`src/rtl/prog_rom_arbiter.sv`:
```
// prog_rom_arbiter: shares the program ROM read port between fetch (A) and debug (B), tagging returned data.
// Optional STARVE_GUARD_EN bounds B's wait to MAX_WAIT+1 cycles under continuous fetch.
module prog_rom_arbiter #(
  parameter int ADDR_W   = 10,
  parameter int DATA_W   = 18,
  parameter int MAX_WAIT = 8
) (
  input  logic              PROG_CLK,
  input  logic              rst_n,
  input  logic              a_req,
  input  logic [ADDR_W-1:0] a_addr,
  output logic              a_gnt,
  output logic              a_valid,
  output logic [DATA_W-1:0] a_data,
  input  logic              b_req,
  input  logic [ADDR_W-1:0] b_addr,
  output logic              b_gnt,
  output logic              b_valid,
  output logic [DATA_W-1:0] b_data,
  output logic [ADDR_W-1:0] rom_addr,
  input  logic [DATA_W-1:0] rom_ir
);
  typedef enum logic [1:0] {IDLE, OWN_A, OWN_B} state_t;
  state_t state, state_nxt;
  logic [ADDR_W-1:0] last_addr;
  logic force_b;
`ifdef STARVE_GUARD_EN
  logic [7:0] wait_cnt;
  assign force_b = b_req && wait_cnt == 8'(MAX_WAIT);
  always_ff @(posedge PROG_CLK or negedge rst_n)
    if (!rst_n) wait_cnt <= '0;
    else wait_cnt <= (b_gnt || !b_req) ? '0 : a_req ? wait_cnt + 8'd1 : wait_cnt;
`else
  assign force_b = 1'b0;
`endif
  // Grants are gated by rst_n directly so they drop the instant reset asserts.
  always_comb begin
    a_gnt     = rst_n && a_req && !force_b;
    b_gnt     = rst_n && b_req && (!a_req || force_b);
    rom_addr  = a_gnt ? a_addr : b_gnt ? b_addr : last_addr;
    state_nxt = a_gnt ? OWN_A : b_gnt ? OWN_B : IDLE;
  end
  always_ff @(posedge PROG_CLK or negedge rst_n)
    if (!rst_n) begin
      state     <= IDLE;
      last_addr <= '0;
    end else begin
      state     <= state_nxt;
      last_addr <= rom_addr;
    end
  assign a_valid = state == OWN_A;
  assign b_valid = state == OWN_B;
  assign a_data  = rom_ir;
  assign b_data  = rom_ir;
endmodule

```
`config.mk`:
```
export PLATFORM = ihp-sg13g2
export DESIGN_NAME = prog_rom_arbiter
export DESIGN_NICKNAME = d
export VERILOG_FILES = /design/src/rtl/prog_rom_arbiter.sv
export SDC_FILE = /design/constraint.sdc
export NUM_CORES = 1
export LEC_CHECK = 0
export ABC_AREA = 1
export BUFFER_PORTS_ARGS = -buffer_cell sg13g2_buf_4
export CELL_PAD_IN_SITES_DETAIL_PLACEMENT = 1
export CELL_PAD_IN_SITES_GLOBAL_PLACEMENT = 1
export CORE_MARGIN = 25
export CORE_UTILIZATION = 27
export CTS_CLUSTER_DIAMETER = 50
export DETAILED_ROUTE_END_ITERATION = 10
export PLACE_DENSITY_LB_ADDON = 0.1
export SLEW_MARGIN = 0
export SYNTH_ARGS = -nofsm -noshare
export SYNTH_HDL_FRONTEND = slang
export SYNTH_SLANG_ARGS = --single-unit
```
`constraint.sdc`:
```
create_clock -name PROG_CLK -period 0.8 [get_ports PROG_CLK]
set_clock_uncertainty 0.05 [all_clocks]
set_input_delay 0.12 -clock PROG_CLK [delete_from_list [all_inputs] [get_ports PROG_CLK]]
set_output_delay 0.12 -clock PROG_CLK [all_outputs]
set_load 0.05 [all_outputs]
```
### Word level (Yosys, flattened, before mapping)

Cells that the tools add are included.

| storage, ports and cells | value |
|---|---|
| input port bits | 42 |
| bits in registers | 12 |
| word-level logic and storage cells | 12 |
| output and inout bits | 50 |

| operators by class | value |
|---|---|
| reductions and logical operators | 4 |
| eq/ne operators | 2 |
| mux-type cells | 4 |

Operator list:

| kind | number |
|---|---|
| 2-to-1 mux 10 bit | 2 |
| 2-to-1 mux 2 bit | 2 |
| logical AND 1 bit | 3 |
| == test 2 x 1 -> 1 bit (second input constant) | 1 |
| == test 2 bit (second input constant) | 1 |
| zero test 1 bit | 1 |

### Longest topological paths before layout

| logic depth | value |
|---|---|
| word-level depth | 4 |
| depth in mapped cells | 5 |
| gate-level depth less buffers | 4 |

### Worst setup path after synthesis

Ideal clock, no wire load.

| timing | value |
|---|---|
| kind | input-to-reg |
| start | input a_req |
| end | register last_addr[0] |
| cell stages on the path | 5 |
| setup time | 0.216 ns |
| arrival time | 0.610 ns |
| required time | 0.534 ns |
| path buffers | 1 |
| setup slack | -0.076 ns |
| path through | inv_2 > nand3_1 > buf_4 > nand3_1 > nand2_1 |

| between the ends | value |
|---|---|
| cells in the longest elaborated chain, start to end | 4 |
| elaborated cells between the ends (all ways) | 5 |
| those cells by class | mux: 2; reduce/logical: 3 |

RTL lines:

| element | line | RTL |
|---|---|---|
| start, declared | 10 | `input logic a_req,` |
| zero test 1 bit | 39 | `b_gnt = rst_n && b_req && (!a_req \|\| force_b);` |
| logical AND 1 bit | 39 |  |
| 2-to-1 mux 10 bit | 40 | `rom_addr = a_gnt ? a_addr : b_gnt ? b_addr : last_addr;` |
| 2-to-1 mux 10 bit (*) | 40 |  |
| named net rom_addr[0] | 20 | `output logic [ADDR_W-1:0] rom_addr,` |
| end signal, assigned | 49 | `last_addr <= rom_addr;` |
| end, declared | 25 | `logic [ADDR_W-1:0] last_addr;` |

The timed path passes the listed nets; every way through them passes the cells marked *.

### Worst setup path in the final report

| timing | value |
|---|---|
| start | input a_req |
| end | output rom_addr[6] |

| between the ends | value |
|---|---|
| cells in the longest elaborated chain, start to end | 4 |
| elaborated cells between the ends (all ways) | 5 |
| those cells by class | mux: 2; reduce/logical: 3 |

RTL lines:

| element | line |
|---|---|
| zero test 1 bit | 39 |
| logical AND 1 bit | 39 |
| 2-to-1 mux 10 bit | 40 |
| 2-to-1 mux 10 bit (*) | 40 |
| end, declared | 20 |

Mark *: on every way between the ends. The rest lies on a longest branch, timed or not.

==> out/results.ini <==
[hold_path]
hold_class = input port to async pin

[detailed_routing]
first_pass_iters = 2
drc = 0
wl_metal3_um = 1700
wirelength_um = 3890
num_vias = 734
wl_metal2_um = 2180
vias_per_cell = 5.06
post_drt_wl_per_cell_um = 26.8
metal4_length_um = 18
drtAntennaViolNets = 0
drtIter0Drc = 33

[finish]
fin_nets = 189
fillers = 370
drive_above_1_share_pct = 53.8
syn2layout_area_growth_pct = 54.2
diodes = 0
final_core_util_pct = 42.9

[logic_synthesis]
synth_cells = 121
yosys_most_used_dff = dfrbpq_1
yosys_warnings = 1
synth_comb_area_leader = simple AND/OR/NAND/NOR gates
synth_compound_area_share_pct = 0
synth_area_um2 = 1460
synth_top_area_cell = dfrbpq_1
syn_avg_cell_area_um2 = 12.1
synthXorXnorAreaFrac_pct = 0
synth_fp_nets = 163
synthMuxAreaShare_pct = 0
yosysMostFrequentCell = buf_1
synth_seq_cells = 12
yosys-top-cells-count = buf_1 (36), nand3_1 (21), dfrbpq_1 (12), inv_1 (12), nor2b_1 (12)
synth_cell_types = 11
synth-seq-area-share_pct = 40.3
yosys-top-cells-area = dfrbpq_1 (40%), buf_1 (18%), nand3_1 (13%), nor2b_1 (7.5%), nor3_1 (6.2%)
synthSimpleGateAreaFrac_pct = 33.0
synth_top_area_share_pct = 40.3

[cts]
clk_pin_slew_ns = 0.04
cts.sinks = 12
tritoncts = done
clk_latency_ns = 0.17
cts_root_buf = buf_4
cts_buffer_depth = 2
cts_buffers = 3
htree_levels = 1

[die]
chipWidth_um = 124
fp.coreArea_um2 = 5240
io_pins = 92
die_area_um2 = 15300
start_util_pct = 27.8
n_tap_cell = 0
rows = 19
die_h_um = 124

[run]
drv_cap = 0

[setup_path]
crit_path_start_kind = input port
arrival_ns = 0.66
crit_path_end_kind = output pin
path_class = input port to output pin
rr_startpoint = last_addr[8]
path_max_fanout = 7
cp-startpoint = a_req
worstPathRequired_ns = 0.63

[sta]
max_slew_margin_pct = 94.2
worstMarginPinSlew_ns = 0.145
hold_violations = 0
drv_slew = 0
rsz0062_at_grt = yes
finalWorstSetupSlack_ns = -0.0260
drv_fanout = 0
fmax_mhz = 1210
setup_violations = 5
period_needed_ns = 0.826
finalCritPeriodShare_pct = 103

[run_status]
status = finished with violations
failed_checks = negative setup slack

[pwr]
power_frac_comb_pct = 33.2
switching_power_uw = 416
clkPwrFrac_pct = 14.7
p_int_mw = 1.34
ir_worst_vdd_mv = 2.40
p_seq_share_pct = 52.0
switching_share_pct = 23.7
power_leakage_nw = 198
power.density_nw_per_um2 = 779

[place]
hpwl_um = 3360
place_congestion = 0.487
place_ws_ns = -0.0935
port_buffers = 37

[grt]
grt_usage_pct = 3.59
grt_pass1_vias = 913
grt-ovfl-total = 0
antenna_found_initial = 0
grt_pass1_wl_um = 6070
grt_max_degree = 8

[worst paths after layout]
path | slack [ns] | depth (start not counted) | end
min reg2reg | 0.27 | 2 | last_addr[9]
min in group PROG_CLK | 0.19 | 5 | last_addr[9]
min | 0.14 | 2 | last_addr[0]
max | -0.03 | 7 | rom_addr[6]
max reg2reg | 0.16 | 4 | last_addr[8]
max in group asynchronous | 0.31 | 3 | last_addr[8]
[metrics by stage]
stage	hold slack (ns)	total power, mW	instances	area [um2]	TNS, ns
after floorplan	0.167	1.35	121	1500	0
after global placement	0.190	1.38	136	1910	-0.686
after detailed placement	0.190	1.38	136	1910	-0.760
after CTS	0.131	1.75	143	2160	-0.222
after global routing	0.131	1.82	145	2250	-0.536
final	0.135	1.75	145	2250	-0.108
[cell usage in the layout, fill, tap and decap left out, drive strengths merged]
cell type and n:
buf 65, dfrbpq 12, nand2 12, nor3 10
nand3 21, nor2b 12, inv 13
[state kept, by name, summed over array words and instances, names as in the netlist]
| signal | cells |
|---|---|
| state | 2 |
| last_addr | 10 |
[routing by layer]
metal   global-route usage, %  part of all wire (%)  vias to the layer above
Metal2                   9.17                    56                      323
Metal5                      0                     0                        -
Metal4                  0.149                  0.46                        0
Metal3                   5.49                    44                        6
Metal1                      -                     -                      405
[worst max-delay path, cell delays in order]
cell,delay (ns)
buf_16,0.06
inv_4,0.02
nand3_1,0.09
buf_2,0.13
nand3_1,0.06
nand2_2,0.07
buf_8,0.10
[power groups by stage]
stage	Combinational, mW	Clock, mW	Sequential (mW)
final	0.583	0.258	0.912
after global placement	0.462	0	0.918
after global routing	0.621	0.287	0.915
after CTS	0.572	0.269	0.909
after detailed placement	0.464	0	0.919
after floorplan	0.434	0	0.913
[cells by family after synthesis]
family | after synthesis
and+or+nand+nor | 55
DFF | 12
buffers and inverters | 54
[layout make-up]
| class | count | area, um2 | share of cell area (%) |
|---|---|---|---|
| multi-input combinational | 55 | 582 | 25.9 |
| inverter | 13 | 76.2 | 3.39 |
| sequential | 12 | 591 | 26.3 |
| timing repair buffer | 62 | 956 | 42.5 |
| clock buffer | 3 | 43.5 | 1.94 |
[timing repair]
| item | in CTS | in global routing |
|---|---|---|
| endpoints found under the setup margin | 11 | 13 |
| resized for setup | 22 | 13 |
| setup buffers | 4 | 2 |
| pin swaps | 4 | 5 |
| hold buffers | 0 | 0 |
| hold endpoints to repair | 0 | 0 |
No activity file was read; power rests on OpenSTA's default activity.
